[config.mk]
export PLATFORM = asap7
export DESIGN_NAME = param_fifo
export DESIGN_NICKNAME = d
export VERILOG_FILES = /design/src/rtl/param_fifo_pkg.sv /design/src/rtl/fifo_mem.sv /design/src/rtl/param_fifo.sv
export SDC_FILE = /design/constraint.sdc
export NUM_CORES = 1
export LEC_CHECK = 0
export BUFFER_PORTS_ARGS = -buffer_cell BUFx2_ASAP7_75t_R
export CAP_MARGIN = 30
export CORE_UTILIZATION = 25
export CORNER = TC
export DETAILED_ROUTE_END_ITERATION = 8
export RECOVER_POWER = 50
export SLEW_MARGIN = 30
export SYNTH_ARGS = -nofsm -noshare
export SYNTH_HDL_FRONTEND = slang
export SYNTH_HIERARCHICAL = 1
export SYNTH_MINIMUM_KEEP_SIZE = 0
export SYNTH_SLANG_ARGS = --single-unit
export TNS_END_PERCENT = 10
[constraint.sdc]
# times in ps, capacitances in fF
create_clock -name ck -period 460 [get_ports ck]
set_input_delay 23 -clock ck [delete_from_list [all_inputs] [get_ports ck]]
set_output_delay 23 -clock ck [all_outputs]
set_load 1 [all_outputs]
[src/rtl/param_fifo_pkg.sv]
// Shared defaults and width helpers for param_fifo and its instantiators.
package param_fifo_pkg;

    localparam int unsigned DEF_WIDTH    = 8;
    localparam int unsigned DEF_DEPTH    = 16;
    localparam int unsigned DEF_AE_LEVEL = 2;

    // Accepted-operation classification for one edge, encoded as {push, pop}.
    typedef enum logic [1:0] {
        OP_NONE = 2'b00,
        OP_POP  = 2'b01,
        OP_PUSH = 2'b10,
        OP_BOTH = 2'b11
    } fifo_op_e;

    // Occupancy counter width: must represent 0..DEPTH inclusive.
    function automatic int unsigned count_width(input int unsigned depth);
        return $clog2(depth) + 1;
    endfunction

endpackage

[src/rtl/fifo_mem.sv]
// DEPTH x WIDTH register array: synchronous write, asynchronous read.
module fifo_mem #(
    parameter int unsigned WIDTH = 8,
    parameter int unsigned DEPTH = 16,
    parameter int unsigned AW    = $clog2(DEPTH)
) (
    input  logic             ck,
    input  logic             we,
    input  logic [AW-1:0]    waddr,
    input  logic [WIDTH-1:0] wdata,
    input  logic [AW-1:0]    raddr,
    output logic [WIDTH-1:0] rdata
);

    logic [WIDTH-1:0] mem [DEPTH];

    always_ff @(posedge ck) begin
        if (we) begin
            mem[waddr] <= wdata;
        end
    end

    assign rdata = mem[raddr];

endmodule

[src/rtl/param_fifo.sv]
// Parametrised synchronous FWFT FIFO with occupancy count, threshold flags
// and one-cycle overflow/underflow pulses.
module param_fifo
    import param_fifo_pkg::*;
#(
    parameter int unsigned WIDTH    = DEF_WIDTH,
    parameter int unsigned DEPTH    = DEF_DEPTH,
    parameter int unsigned AF_LEVEL = DEPTH - 2,
    parameter int unsigned AE_LEVEL = DEF_AE_LEVEL
) (
    input  logic                          ck,
    input  logic                          reset,
    input  logic                          flush,
    input  logic                          insert,
    input  logic                          remove,
    input  logic [WIDTH-1:0]              data_in,
    output logic [WIDTH-1:0]              data_out,
    output logic                          full,
    output logic                          empty,
    output logic                          almost_full,
    output logic                          almost_empty,
    output logic [count_width(DEPTH)-1:0] count,
    output logic                          overflow,
    output logic                          underflow
);

    localparam int unsigned CW = count_width(DEPTH);
    localparam int unsigned AW = CW - 1;

    logic [AW-1:0]    wr_ptr;
    logic [AW-1:0]    rd_ptr;
    logic [CW-1:0]    count_next;
    logic [WIDTH-1:0] rdata;
    logic             wr_ok;
    logic             rd_ok;
    fifo_op_e         op;

    // A full FIFO still takes a write when the same edge pops the head.
    assign wr_ok = insert && (!full || remove);
    assign rd_ok = remove && !empty;
    assign op    = fifo_op_e'({wr_ok, rd_ok});

    always_comb begin
        count_next = count;
        case (op)
            OP_PUSH: count_next = count + CW'(1);
            OP_POP:  count_next = count - CW'(1);
            default: count_next = count;
        endcase
    end

    always_ff @(posedge ck) begin
        if (reset || flush) begin
            wr_ptr    <= '0;
            rd_ptr    <= '0;
            count     <= '0;
            overflow  <= 1'b0;
            underflow <= 1'b0;
        end else begin
            if (wr_ok) begin
                wr_ptr <= wr_ptr + AW'(1);
            end
            if (rd_ok) begin
                rd_ptr <= rd_ptr + AW'(1);
            end
            count     <= count_next;
            overflow  <= insert && !wr_ok;
            underflow <= remove && !rd_ok;
        end
    end

    fifo_mem #(
        .WIDTH (WIDTH),
        .DEPTH (DEPTH),
        .AW    (AW)
    ) u_mem (
        .ck    (ck),
        .we    (wr_ok && !reset && !flush),
        .waddr (wr_ptr),
        .wdata (data_in),
        .raddr (rd_ptr),
        .rdata (rdata)
    );

    assign full         = (count == CW'(DEPTH));
    assign empty        = (count == '0);
    assign almost_full  = (count >= CW'(AF_LEVEL));
    assign almost_empty = (count <= CW'(AE_LEVEL));
    assign data_out     = empty ? '0 : rdata;

endmodule
[asap7_excerpts/config.mk]
# From asap7/config.mk (excerpt)
# The design's config.mk overrides what is set with ?=.
export DONT_USE_CELLS          = *x1p*_ASAP7* *xp*_ASAP7*
export DONT_USE_CELLS          += SDF* ICG*
export IO_PLACER_H             ?= M4
export IO_PLACER_V             ?= M5
export MIN_ROUTING_LAYER       ?= M2
export MIN_CLK_ROUTING_LAYER   ?= M4
export MAX_ROUTING_LAYER       ?= M7
[asap7_excerpts/tech.lef]
# From asap7/lef/asap7_tech_1x_201209.lef (excerpt)
LAYER M2
  TYPE ROUTING ;
  DIRECTION HORIZONTAL ;
  WIDTH 0.018 ;
  PITCH 0.045 0.036 ;
END M2
LAYER M3
  TYPE ROUTING ;
  DIRECTION VERTICAL ;
  PITCH 0.036 ;
  WIDTH 0.018 ;
END M3
LAYER M4
  TYPE ROUTING ;
  DIRECTION HORIZONTAL ;
  PITCH 0.048 ;
  WIDTH 0.024 ;
END M4
LAYER M5
  TYPE ROUTING ;
  DIRECTION VERTICAL ;
  PITCH 0.048 ;
  WIDTH 0.024 ;
END M5
LAYER M6
  TYPE ROUTING ;
  DIRECTION HORIZONTAL ;
  PITCH 0.064 ;
  WIDTH 0.032 ;
END M6
LAYER M7
  TYPE ROUTING ;
  DIRECTION VERTICAL ;
  PITCH 0.064 ;
  WIDTH 0.032 ;
  TYPE ROUTING ;
  DIRECTION VERTICAL ;
END M7
# From asap7/lef/asap7sc7p5t_28_R_1x_220121a.lef (excerpt)
SITE asap7sc7p5t
  CLASS CORE ;
  SIZE 0.054 BY 0.270 ;
END asap7sc7p5t
[asap7_excerpts/setRC.tcl]
# From asap7/setRC.tcl (excerpt)
# kohm/um and fF/um, for estimates until the routed wires are extracted.
set_layer_rc -layer M2 -resistance 4.62311E-02 -capacitance 1.84542E-01
set_layer_rc -layer M3 -resistance 3.63251E-02 -capacitance 1.53955E-01
set_layer_rc -layer M4 -resistance 2.03083E-02 -capacitance 1.89434E-01
set_layer_rc -layer M5 -resistance 1.93005E-02 -capacitance 1.71593E-01
set_layer_rc -layer M6 -resistance 1.18619E-02 -capacitance 1.76146E-01
set_layer_rc -layer M7 -resistance 1.25311E-02 -capacitance 1.47030E-01
set_wire_rc -signal -resistance 3.23151E-02 -capacitance 1.73323E-01
set_wire_rc -clock -resistance 5.13971E-02 -capacitance 1.44549E-01
[asap7_excerpts/cells.lib]
/* Parts of the Liberty data used for synthesis and timing (excerpt, values as in the source).
   Cells: for some kinds of gate, the type with the most instances after synthesis of the first run.
   Some cells of the worst setup path after synthesis of the first run are included. Some of that
   path's arcs have their delay table, in full. Where several tables fit an arc's edges, the slowest
   sets its delay; tables that set no delay on this path are left out. Further tables are examples,
   with their first few index points only. All files have the units and conditions of the first.
   Everything else is left out. */
/* asap7/lib/NLDM/asap7sc7p5t_OA_RVT_TT_nldm_211120.lib.gz */
library (asap7sc7p5t_OA_RVT_TT_nldm_211120) {
  delay_model : table_lookup;
  capacitive_load_unit (1,ff);
  leakage_power_unit : "1pW";
  time_unit : "1ps";
  voltage_unit : "1V";
  nom_temperature : 25;
  nom_voltage : 0.7;
  operating_conditions (PVT_0P7V_25C) {
    process : 1;
    temperature : 25;
    voltage : 0.7;
  }
  lu_table_template (delay_template_7x7_x1) {
    variable_1 : input_net_transition;
    variable_2 : total_output_net_capacitance;
  }
  cell (OA21x2_ASAP7_75t_R) {
    area : 0.10206;
    leakage_power () {
      value : 177.822;
    }
    pin (Y) {
      direction : output;
      function : "(A1 * B) + (A2 * B)";
      max_capacitance : 92.16;
      timing () {
        related_pin : "B";
        timing_sense : positive_unate;
        timing_type : combinational;
        when : "(A1 * !A2)";
        cell_rise (delay_template_7x7_x1) {
          index_1 ("5, 10, 20, 40, 80, 160, 320");
          index_2 ("1.44, 2.88, 5.76, 11.52, 23.04, 46.08, 92.16");
          values ( \
            "21.7928, 25.4705, 31.8497, 43.6419, 66.6094, 112.272, 203.448", \
            "22.9436, 26.6196, 33.0126, 44.8115, 67.7867, 113.45, 204.626", \
            "25.2324, 28.9025, 35.2839, 47.0827, 70.0692, 115.737, 206.917", \
            "29.2952, 33.0099, 39.4472, 51.2875, 74.2873, 119.955, 211.137", \
            "35.3927, 39.2085, 45.718, 57.6294, 80.7269, 126.425, 217.599", \
            "43.9124, 47.909, 54.5765, 66.5786, 89.7647, 135.739, 226.766", \
            "55.1543, 59.5648, 66.5564, 78.8002, 101.9, 147.681, 239.123" \
          );
        }
      }
    }
    pin (A1) {
      direction : input;
      capacitance : 0.554684;
    }
    pin (A2) {
      direction : input;
      capacitance : 0.584891;
    }
    pin (B) {
      direction : input;
      capacitance : 0.572654;
    }
  }
}
/* asap7/lib/NLDM/asap7sc7p5t_SEQ_RVT_TT_nldm_220123.lib */
library (asap7sc7p5t_SEQ_RVT_TT_nldm_220123) {
  power_lut_template (passive_power_template_7x1) {
    variable_1 : input_transition_time;
  }
  cell (DFFHQNx1_ASAP7_75t_R) {
    area : 0.2916;
    leakage_power () {
      value : 229.737;
    }
    pin (QN) {
      direction : output;
      function : "IQN";
      max_capacitance : 46.08;
    }
    pin (CLK) {
      direction : input;
      capacitance : 0.474736;
      internal_power () {
        when : "(!D * !QN)";
        fall_power (passive_power_template_7x1) {
          index_1 ("5, 10, 20");
          values ( \
            "0.573837, 0.570405, 0.564506" \
          );
        }
      }
    }
    pin (D) {
      direction : input;
      capacitance : 0.558822;
    }
    ff (IQN,IQNN) {
      clocked_on : "CLK";
      next_state : "!D";
    }
  }
}
/* asap7/lib/NLDM/asap7sc7p5t_SIMPLE_RVT_TT_nldm_211120.lib.gz */
library (asap7sc7p5t_SIMPLE_RVT_TT_nldm_211120) {
  lu_table_template (delay_template_7x7_x1) {
    variable_1 : input_net_transition;
    variable_2 : total_output_net_capacitance;
  }
  cell (NAND2x1_ASAP7_75t_R) {
    area : 0.08748;
    leakage_power () {
      value : 91.2355;
    }
    pin (Y) {
      direction : output;
      function : "(!A) + (!B)";
      max_capacitance : 46.08;
      timing () {
        related_pin : "B";
        timing_sense : negative_unate;
        timing_type : combinational;
        cell_rise (delay_template_7x7_x1) {
          index_1 ("5, 10, 20, 40, 80, 160, 320");
          index_2 ("0.72, 1.44, 2.88, 5.76, 11.52, 23.04, 46.08");
          values ( \
            "8.419, 11.4826, 17.3441, 28.825, 51.5979, 97.0323, 187.847", \
            "10.162, 13.1686, 19.0423, 30.5922, 53.3917, 98.8044, 189.635", \
            "13.3084, 16.7799, 22.6515, 34.1504, 57.0868, 102.469, 193.251", \
            "17.7759, 22.5123, 29.8862, 41.8162, 64.6018, 110.272, 200.694", \
            "24.1527, 30.6965, 40.686, 55.8825, 79.3889, 124.63, 215.237", \
            "33.4962, 42.2914, 56.0224, 77.1194, 108.249, 155.287, 246.146", \
            "47.5216, 58.9688, 78.0247, 106.629, 149.89, 212.137, 307.112" \
          );
        }
      }
    }
    pin (A) {
      direction : input;
      capacitance : 0.990183;
    }
    pin (B) {
      direction : input;
      capacitance : 0.990331;
    }
  }
}
* Cells and area after synthesis of the first run, for the excerpt's cell types
** Instances and area
- NAND2x1 :: count 172, area 15.047 um2
- DFFHQNx1 :: count 143, area 41.699 um2
- OA21x2 :: count 98, area 10.002 um2
- other types (33) :: count 393, area 36.975 um2
- all cells :: count 806, area 103.722 um2

* Cell delays on the worst setup path before layout of the first run
OpenSTA, ideal clock, no wires.
** Launch
- Path type :: reg2reg
- Launch clock arrival :: 0.0 ps
** Arcs
- DFFHQNx1 :: timing arc CLK to QN, edge in and out rise to fall, input transition 0.0 ps, fanout 7, output load 4.76 fF, cell delay 65.3 ps, output arrival 65.3 ps
- AND4x2 :: timing arc D to Y, edge in and out fall to fall, input transition 46.9 ps, fanout 6, output load 5.16 fF, cell delay 39.5 ps, output arrival 104.8 ps
- AO21x1 :: timing arc A1 to Y, edge in and out fall to fall, input transition 21.8 ps, fanout 6, output load 4.02 fF, cell delay 37.1 ps, output arrival 141.9 ps
- OR3x1 :: timing arc C to Y, edge in and out fall to fall, input transition 31.0 ps, fanout 1, output load 0.62 fF, cell delay 32.7 ps, output arrival 174.6 ps
- INVx1 :: timing arc A to Y, edge in and out fall to rise, input transition 11.5 ps, fanout 3, output load 2.77 fF, cell delay 17.5 ps, output arrival 192.0 ps
- INVx2 :: timing arc A to Y, edge in and out rise to fall, input transition 26.9 ps, fanout 8, output load 3.99 fF, cell delay 16.7 ps, output arrival 208.7 ps
- OR5x1 :: timing arc C to Y, edge in and out fall to fall, input transition 19.0 ps, fanout 1, output load 0.63 fF, cell delay 45.4 ps, output arrival 254.1 ps
- BUFx3 :: timing arc A to Y, edge in and out fall to fall, input transition 15.5 ps, fanout 7, output load 7.14 fF, cell delay 27.9 ps, output arrival 282.0 ps
- BUFx6f :: timing arc A to Y, edge in and out fall to fall, input transition 20.5 ps, fanout 10, output load 6.66 fF, cell delay 24.2 ps, output arrival 306.3 ps
- NAND2x1 :: timing arc B to Y, edge in and out fall to rise, input transition 12.4 ps, fanout 1, output load 0.57 fF, cell delay 10.3 ps, output arrival 316.5 ps
- OA21x2 :: timing arc B to Y, edge in and out rise to rise, input transition 16.1 ps, fanout 1, output load 0.56 fF, cell delay 22.1 ps, output arrival 338.7 ps
** End of the path
- Data arrival time :: 338.7 ps
- Data required time :: 442.0 ps
- Setup slack :: 103.4 ps

==> results of run 1 <==
## logic make-up (layout without fill, tap and decap cells)
group                      after synthesis  after routing
and+or+nand+nor                        277            277
AOI/OAI and AO/OA                      219            219
xor gates and xnor gates                 7              7
buffers and inverters                  159            186
adders and majority gates                1              1
DFF                                    143            143
## power by group
| group | total (mW) | switching [mW] | internal [mW] |
|---|---|---|---|
| sequential | 0.405 | 0.0124 | 0.393 |
| clock | 0.401 | 0.171 | 0.230 |
| combinational | 0.104 | 0.0434 | 0.0608 |
| total | 0.911 | 0.227 | 0.683 |
## Yosys cell counts
master / number
NOR2x1: 35
NAND2x2: 1
NOR2x2: 1
XNOR2x1: 2
OR5x1: 7
OA33x2: 16
AO21x2: 9
BUFx2: 24
OAI21x1: 2
AND4x1: 2
AOI21x1: 1
INVx6: 1
AND2x2: 23
OA211x2: 66
INVx3: 1
BUFx12f: 4
INVx1: 84
OR2x2: 6
OR4x1: 7
FAx1: 1
XOR2x2: 1
AO21x1: 27
OA21x2: 98
AND3x2: 1
BUFx6f: 28
DFFHQNx1: 143
BUFx4f: 2
AND2x4: 1
OR3x1: 8
XNOR2x2: 4
AND4x2: 2
NAND2x1: 172
BUFx3: 11
INVx2: 4
OR3x2: 1
AND3x1: 10
## worst max-delay path: cells and delay by family, from the launching register on
kind	cells	cell delay (ps)
compound gates	2	77
buf+inv	3	106
flops	1	69
simple gates	3	58
## worst paths after layout
kind	from	end	slack, ps	cells past startpoint
hold reg to reg	u_mem/mem[4][2]	u_mem/mem[4][2]	66	2
setup / recovery	rd_ptr[1]	data_out[2]	16	8
hold / removal	flush	wr_ptr[2]	3	3
setup reg to reg	count[1]	u_mem/mem[2][4]	40	8
## per-stage QoR
| step | cells | hold WS [ps] |
|---|---|---|
| 2_1_floorplan | 806 | 24.85 |
| 3_3_place_gp | 936 | 52.25 |
| 3_5_place_dp | 936 | 52.92 |
| 4_1_cts | 982 | 1.729 |
| 5_1_grt | 983 | 1.334 |
| 6_report | 983 | 2.848 |
## sequential cells by signal, summed over array words and instances, names as in the netlist
| signal | flops |
|---|---|
| rd_ptr | 4 |
| underflow | 1 |
| count | 5 |
| overflow | 1 |
| u_mem/mem | 128 |
| wr_ptr | 4 |
## per-layer routing
layer	global-route usage, %	share of wire, %	routed length [µm]	up-vias
M1	-	-	-	2689
M2	11.55	45	879	3647
M3	9.333	48	933	257
M4	1.356	5.8	113	28
M5	0.8959	1.2	24	0
M6	0	0	0	0
M7	0	0	0	-
## layout make-up
cell class | instances | area (µm²) | share of cell area [%]
clock buffer | 21 | 4.651 | 4.157
clock inverter | 11 | 2.289 | 2.046
inverter | 90 | 4.155 | 3.714
multi-input combinational | 504 | 49.70 | 44.42
sequential | 143 | 41.70 | 37.27
tap | 150 | 4.374 | 3.909
timing repair buffer | 64 | 5.016 | 4.483
## what timing repair did
action                                 CTS  global route
setup endpoints to repair                8             8
pin swaps                                0             0
endpoints found under the hold margin  130             5
gates resized for setup                  1             2
hold buffers                            14             1
==> results.yml, run 1 <==
sta:
  max_freq_mhz: 2254
  fin_tns_setup_ps: 0
  fin_crit_sh_pct: 96.46
  fin_ws_ps: 16.31
  period_needed_ps: 443.7
  fin_worst_skew_ps: 5.673
  report.final.hold_viol_count: 0
  rsz0062_at_grt: "no"
  setup_viol: 0
  slew_violations: 0
  tightest_slew_ps: 158.2
  slew_headroom_pct: 50.57
logic_synthesis:
  synth-seq-cells: 143
  ys_seq_area_share_pct: 40.20
  synth_cell_types: 36
  synth_top_area_share_pct: 40.20
  synth_compound_area_share_pct: 22.81
  syn_area_um2: 103.7
  ys_top_cells_by_area: "DFFHQNx1 40%, NAND2x1 15%, OA21x2 9.6%"
  synthCells: 806
  synth_nets: 820
  syn_avg_cell_area_um2: 0.1287
  synth_top_area_cell: "DFFHQNx1"
  yosysWarnings: 33
  synth_xor_area_share_pct: 1.110
  synth_comb_area_leader: "simple AND/OR/NAND/NOR gates"
  synth_adder_area_share_pct: 0.1968
  yosys.area_share.simple_pct: 23.94
die:
  design.die.area_um2: 500.3
  initial_core_util_pct: 25.23
  die_w_um: 22.37
  pin_count: 32
  coreArea_um2: 411.2
  die_h_um: 22.37
  num_rows: 75
cells_and_area:
  design.final.nets: 834
  n_fill_cell: 1759
  mostFrequentLayoutCells: "173 x NAND2x1, 143 x DFFHQNx1, 98 x OA21x2, 83 x INVx1, 66 x OA211x2"
  finalInstanceArea_um2: 111.9
  utilization_pct: 27.21
  n_antenna_cell: 0
  layout_commonest_cell: "NAND2x1"
  layout-area-overhead-vs-synth_pct: 7.872
  layout-drive-gt1-share_pct: 39.50
grt:
  grt_remaining_overflow: 0
  grt_usage_pct: 4.752
  grt_pass1_vias: 6004
  grt_pass1_wl_mm: 3.059
  grt_max_degree: 38
clock_network:
  cts_root_buf: "BUFx4"
  clk_path_buf_depth: 2
  clk_latency_ps: 85
  cts_buffers: 17
  cts_setup_buffers: 0
  path_clk_slew_ps: 16
  cts_max_level: 4
  clock-sinks: 143
  cts_tree: "built"
detailed_routing:
  finalWirelength_mm: 1.951
  drc: 0
  antenna_left: 0
  initialDrtViolationCount: 168
  routed-via-count: 6621
  routedWlPerCell_um: 1.985
  via_per_inst: 6.736
  drt_pass1_iterations: 4
flow_run:
  cap_violations: 0
critical_path:
  crit_chain: "INVx5, BUFx6f, NAND2x1, OA211x2, OA33x2, AND2x2, AND2x2, BUFx2"
  end_kind: "output port"
  startpoint_type: "register"
  path_common_cell: "AND2x2"
  cp.required_ps: 437
  critPathKind: "reg -> out"
  max_stage_delay_ps: 69
  arrival_ps: 421
  cp_slowest_cell: "DFFHQNx1"
  cp_max_fo: 37
placement:
  place_ws_ps: 61.24
  post-dp-hpwl_mm: 1.271
  port_buffers: 31
  placed_cell_area_um2: 104.1
  gp_congestion: 0.5295
power:
  fin_total_pwr_uw: 910.8
  power_density_nw_per_um2: 8140
  ir_worst_vdd_uv: 2886
  p_leak_nw: 108.2
outcome:
  status: "finished clean"
worst_hold_path:
  holdCritPathClass: "in -> reg"
Power figures use the tool's default switching activity.
==> run 2, diff against run 1 <==
MAX_ROUTING_LAYER = M5   (was default)
clock period = 440 ps   (was 460 ps; I/O delays follow)
==> run 2 against run 1 <==
Net effect: sequential cell count stayed put; worst hold slack worse by 0.70 ps; clock skew is 0.77 ps lower; sequential share of layout area is 0.14 points higher; critical path depth stayed put; die area stayed put; first-iteration DRC count is 21% lower; highest routed layer unchanged; total power is 6.4% higher; global-route usage is 1.3 points higher; combinational power is 5% higher; core utilization is 0.10 points lower.
==> results.yml, run 2 (synthesis gave the netlist of run 1 again) <==
sta:
  fin_worst_skew_ps: 4.907
  report.final.hold_viol_count: 0
  slew_violations: 0
  fin_ws_ps: 15.04
  tightest_slew_ps: 157.5
  setup_viol: 0
  fin_crit_sh_pct: 96.58
  fin_tns_setup_ps: 0
  max_freq_mhz: 2353
  slew_headroom_pct: 50.79
  period_needed_ps: 425.0
  hold_slack_ps: 2.153
  rsz0062_at_grt: "no"
outcome:
  status: "finished clean"
placement:
  place_ws_ps: 39.28
  port_buffers: 31
  gp_congestion: 0.5709
  post-dp-hpwl_mm: 1.224
cells_and_area:
  layout-drive-gt1-share_pct: 39.64
  layout_commonest_cell: "NAND2x1"
  n_fill_cell: 1804
  mostFrequentLayoutCells: "173 x NAND2x1, 143 x DFFHQNx1, 98 x OA21x2, 83 x INVx1, 66 x OA211x2"
  layout-area-overhead-vs-synth_pct: 7.464
  largest_reg_flops: 128
  design.final.nets: 837
  n_antenna_cell: 0
  reg_top3: "u_mem/mem: 128 flops, count: 5 flops"
  regMostFlops: "u_mem/mem"
die:
  coreArea_um2: 411.2
  num_rows: 75
  die_h_um: 22.37
  pin_count: 32
  initial_core_util_pct: 25.23
  die_w_um: 22.37
  design.die.area_um2: 500.3
grt:
  grt_max_degree: 41
  grt_pass1_vias: 5888
  grt_pass1_wl_mm: 2.977
  grt_remaining_overflow: 0
  grt_usage_pct: 6.004
clock_network:
  cts_max_level: 4
  clk_path_buf_depth: 2
  cts_root_buf: "BUFx4"
  clock-sinks: 143
  cts_buffers: 17
  cts_tree: "built"
  path_clk_slew_ps: 17
  cts_setup_buffers: 0
  clk_latency_ps: 84
detailed_routing:
  routedWlPerCell_um: 1.931
  m3_length_um: 868
  top_layer: "M5"
  wl_m2_um: 919
  drt_pass1_iterations: 4
  initialDrtViolationCount: 132
  drc: 0
  finalWirelength_mm: 1.902
  routed-via-count: 6570
  antenna_left: 0
  via_per_inst: 6.670
  wl_m4_um: 97
critical_path:
  end_kind: "output port"
  regToRegSetupSlack_ps: 24
  cp.required_ps: 418
  cp_max_fo: 40
  arrival_ps: 403
  critPathKind: "reg -> out"
  startpoint_type: "register"
flow_run:
  cap_violations: 0
power:
  fin_total_pwr_uw: 968.9
  p_leak_nw: 108.7
  switching_share_pct: 22.80
  power_frac_clock_pct: 45.0
  combPwrFrac_pct: 11.2
  power_switching_uw: 220.9
  ir_worst_vdd_uv: 3016
  power_density_nw_per_um2: 8692
  p_int_uw: 747.9
  power_frac_seq_pct: 43.8
worst_hold_path:
  holdCritPathClass: "in -> reg"
-- run 2: stage by stage --
stage	utilization (%)	cell area, µm²	instances
finish	27.11	111.5	985
floorplan	-	103.7	806
global placement	25.31	104.1	936
global route	27.11	111.5	985
detailed placement	25.31	104.1	936
CTS	27.17	111.7	985
-- run 2: path summary, 6_finish.rpt --
check | depth (start not counted) | startpoint | end
hold / removal | 3 | data_in[2] | u_mem/mem[10][2]
hold reg to reg | 2 | u_mem/mem[12][1] | u_mem/mem[12][1]
setup / recovery | 8 | rd_ptr[1] | data_out[4]
setup reg to reg | 8 | count[1] | u_mem/mem[6][6]
-- run 2: layout make-up --
type                       count  area (µm²)  area share (%)
clock buffer                  24       5.497           4.931
clock inverter                 7      0.8456          0.7587
inverter                      90       4.141           3.715
multi-input combinational    504       49.70           44.59
sequential                   143       41.70           37.41
tap                          150       4.374           3.924
timing repair buffer          67       5.205           4.670
-- run 2: worst max-delay path: stages, from the launching register on --
cell	delay, ps
DFFHQNx1	66
INVx4	34
BUFx10	44
NAND2x1	13
OA211x2	37
OA33x2	42
AND2x2	23
AND2x2	19
BUFx2	20
-- run 2: power groups by stage --
stage | registers, mW | logic [mW] | clock network, mW
after floorplan | 0.435 | 0.0899 | 0
after global routing | 0.425 | 0.114 | 0.453
after detailed placement | 0.436 | 0.107 | 0
after CTS | 0.425 | 0.110 | 0.440
after global placement | 0.437 | 0.107 | 0
final | 0.425 | 0.109 | 0.436
-- run 2: layer usage --
layer / vias to the layer above / global-route usage [%]
M3: 244 / 8.540
M7: - / -
M1: 2694 / -
M4: 19 / 1.556
M6: 0 / -
M2: 3613 / 11.76
M5: 0 / 0.6799
-- run 2: repair_timing --
item	4_1_cts	5_1_grt
setup endpoints to repair	0	7
hold buffers	18	0
resized for setup	0	3
hold endpoints to repair	130	0
==> run 3, diff against run 2 <==
clock period = 415 ps   (was 440 ps; I/O delays follow)
==> run 3 against run 2 <==
Net effect: first-iteration DRC count up 69%; register-to-register slack better by 2 ps; routed wire length up 3.4%; cell count up 1.8%; via count up 1.7%; sequential cell count unchanged; worst hold slack better by 0.43 ps; critical path depth unchanged; clock power about the same; global-route usage up 0.22 points; non-clock buffer count up 16; count of clock-buffer cells in the layout down 2; largest cell class unchanged.
==> results.yml, run 3 (synthesis gave the netlist of run 1 again) <==
die:
  pin_count: 32
  num_rows: 75
  initial_core_util_pct: 25.23
  coreArea_um2: 411.2
  die_h_um: 22.37
  design.die.area_um2: 500.3
  die_w_um: 22.37
power:
  ir_worst_vdd_uv: 3020
  p_leak_nw: 111.1
  fin_total_pwr_mw: 1.004
  power_density_nw_per_um2: 8876
worst_hold_path:
  min_delay_path_depth: 3
  holdCritPathClass: "in -> reg"
  whs_endpoint: "u_mem/mem[8][4]"
  hold_start: "data_in[4]"
flow_run:
  cap_violations: 0
critical_path:
  regToRegSetupSlack_ps: 26
  max_stage_delay_ps: 72
  end_kind: "output port"
  cp_max_fo: 19
  startpoint_type: "register"
  arrival_ps: 386
  cp.required_ps: 394
  rr_startpoint: "count[1]"
  critPathKind: "reg -> out"
  crit_chain: "INVx6, BUFx6f, NAND2x1, OA211x2, OA33x2, AND2x2, AND2x2, BUFx2"
  path_common_cell: "AND2x2"
  r2r_cells: 10
  rr_endpoint: "count[4]"
  cp_slowest_cell: "DFFHQNx2"
outcome:
  status: "finished clean"
placement:
  port_buffers: 31
  dp.cells: 944
  gp_congestion: 0.5808
  post-dp-hpwl_mm: 1.231
  placed_cell_area_um2: 104.8
  place_ws_ps: 41.30
grt:
  grt_usage_pct: 6.227
  grt_pass1_vias: 6168
  grt_max_degree: 34
  grt_pass1_wl_mm: 3.084
  grt_remaining_overflow: 0
sta:
  fin_ws_ps: 7.780
  slew_violations: 0
  rsz0062_at_grt: "no"
  fin_worst_skew_ps: 4.803
  setup_viol: 0
  max_freq_mhz: 2456
  period_needed_ps: 407.2
  fin_crit_sh_pct: 98.13
  tightest_slew_ps: 140.7
  slew_headroom_pct: 56.02
  report.final.hold_viol_count: 0
  fin_tns_setup_ps: 0
  hold_slack_ps: 2.587
detailed_routing:
  finalWirelength_mm: 1.966
  initialDrtViolationCount: 223
  antenna_left: 0
  drt_pass1_iterations: 4
  drc: 0
  routed-via-count: 6679
  routedWlPerCell_um: 1.960
  via_per_inst: 6.659
cells_and_area:
  regArea_um2: 41.71
  reg_top3: "u_mem/mem: 128 flops, count: 5 flops"
  multi_input_area_um2: 49.82
  layout-area-overhead-vs-synth_pct: 9.095
  n_antenna_cell: 0
  largest_reg_flops: 128
  layout-drive-gt1-share_pct: 41.15
  regMostFlops: "u_mem/mem"
  layout_commonest_cell: "NAND2x1"
  utilization_pct: 27.52
  mostFrequentLayoutCells: "172 x NAND2x1, 142 x DFFHQNx1, 98 x OA21x2, 84 x INVx1, 67 x BUFx2"
  design.final.nets: 854
  fin_cells: 1003
  finalInstanceArea_um2: 113.2
  n_fill_cell: 1759
clock_network:
  cts_root_buf: "BUFx4"
  clk_latency_ps: 84
  path_clk_slew_ps: 18
  cts_tree: "built"
  clock-sinks: 143
  cts_buffers: 17
  cts_max_level: 4
  clk_path_buf_depth: 2
[run 3: cell type report]
class,instances,area share (%)
clock buffers,22,4.175
inverters,90,3.672
flip-flops and latches,143,36.86
clock inverters,10,1.469
repair inverters,1,0.05154
multi-input cells,504,44.03
well taps,150,3.865
repair buffers,83,5.876
[run 3: how the worst max path moves through the flow]
stage / startpoint / end / depth (start not counted)
3_3_place_gp: count[1] / count[4] / 10
2_1_floorplan: count[2] / u_mem/mem[0][5] / 10
3_5_place_dp: count[1] / count[4] / 10
5_1_grt: rd_ptr[1] / data_out[4] / 8
4_1_cts: rd_ptr[0] / data_out[0] / 8
6_report: rd_ptr[1] / data_out[5] / 8
[run 3: timing repair]
item | in CTS | in global routing
gates resized for setup | 4 | 2
setup buffers | 1 | 2
hold buffers | 22 | 1
endpoints found under the hold margin | 131 | 1
setup endpoints to repair | 7 | 8
cloned | 1 | 0
[run 3: critical path, delay by kind of cell, from the launching register on]
kind	cells	cell delay, ps
AO/OA/AOI/OAI	2	78
AND/OR/NAND/NOR	3	54
flip-flops	1	72
buffers and inverters	3	83
[run 3: where the power goes]
part	switching, mW	internal, mW
sequential	0.0140	0.435
clock	0.184	0.254
combinational	0.0480	0.0690
[run 3: metal layers]
layer	vias to the layer above	wire (µm)	GRT usage [%]
M1	2729	-	-
M5	0	21	0.8079
M2	3661	918	11.98
M7	-	0	-
M6	0	0	-
M4	24	117	1.448
M3	265	909	9.090
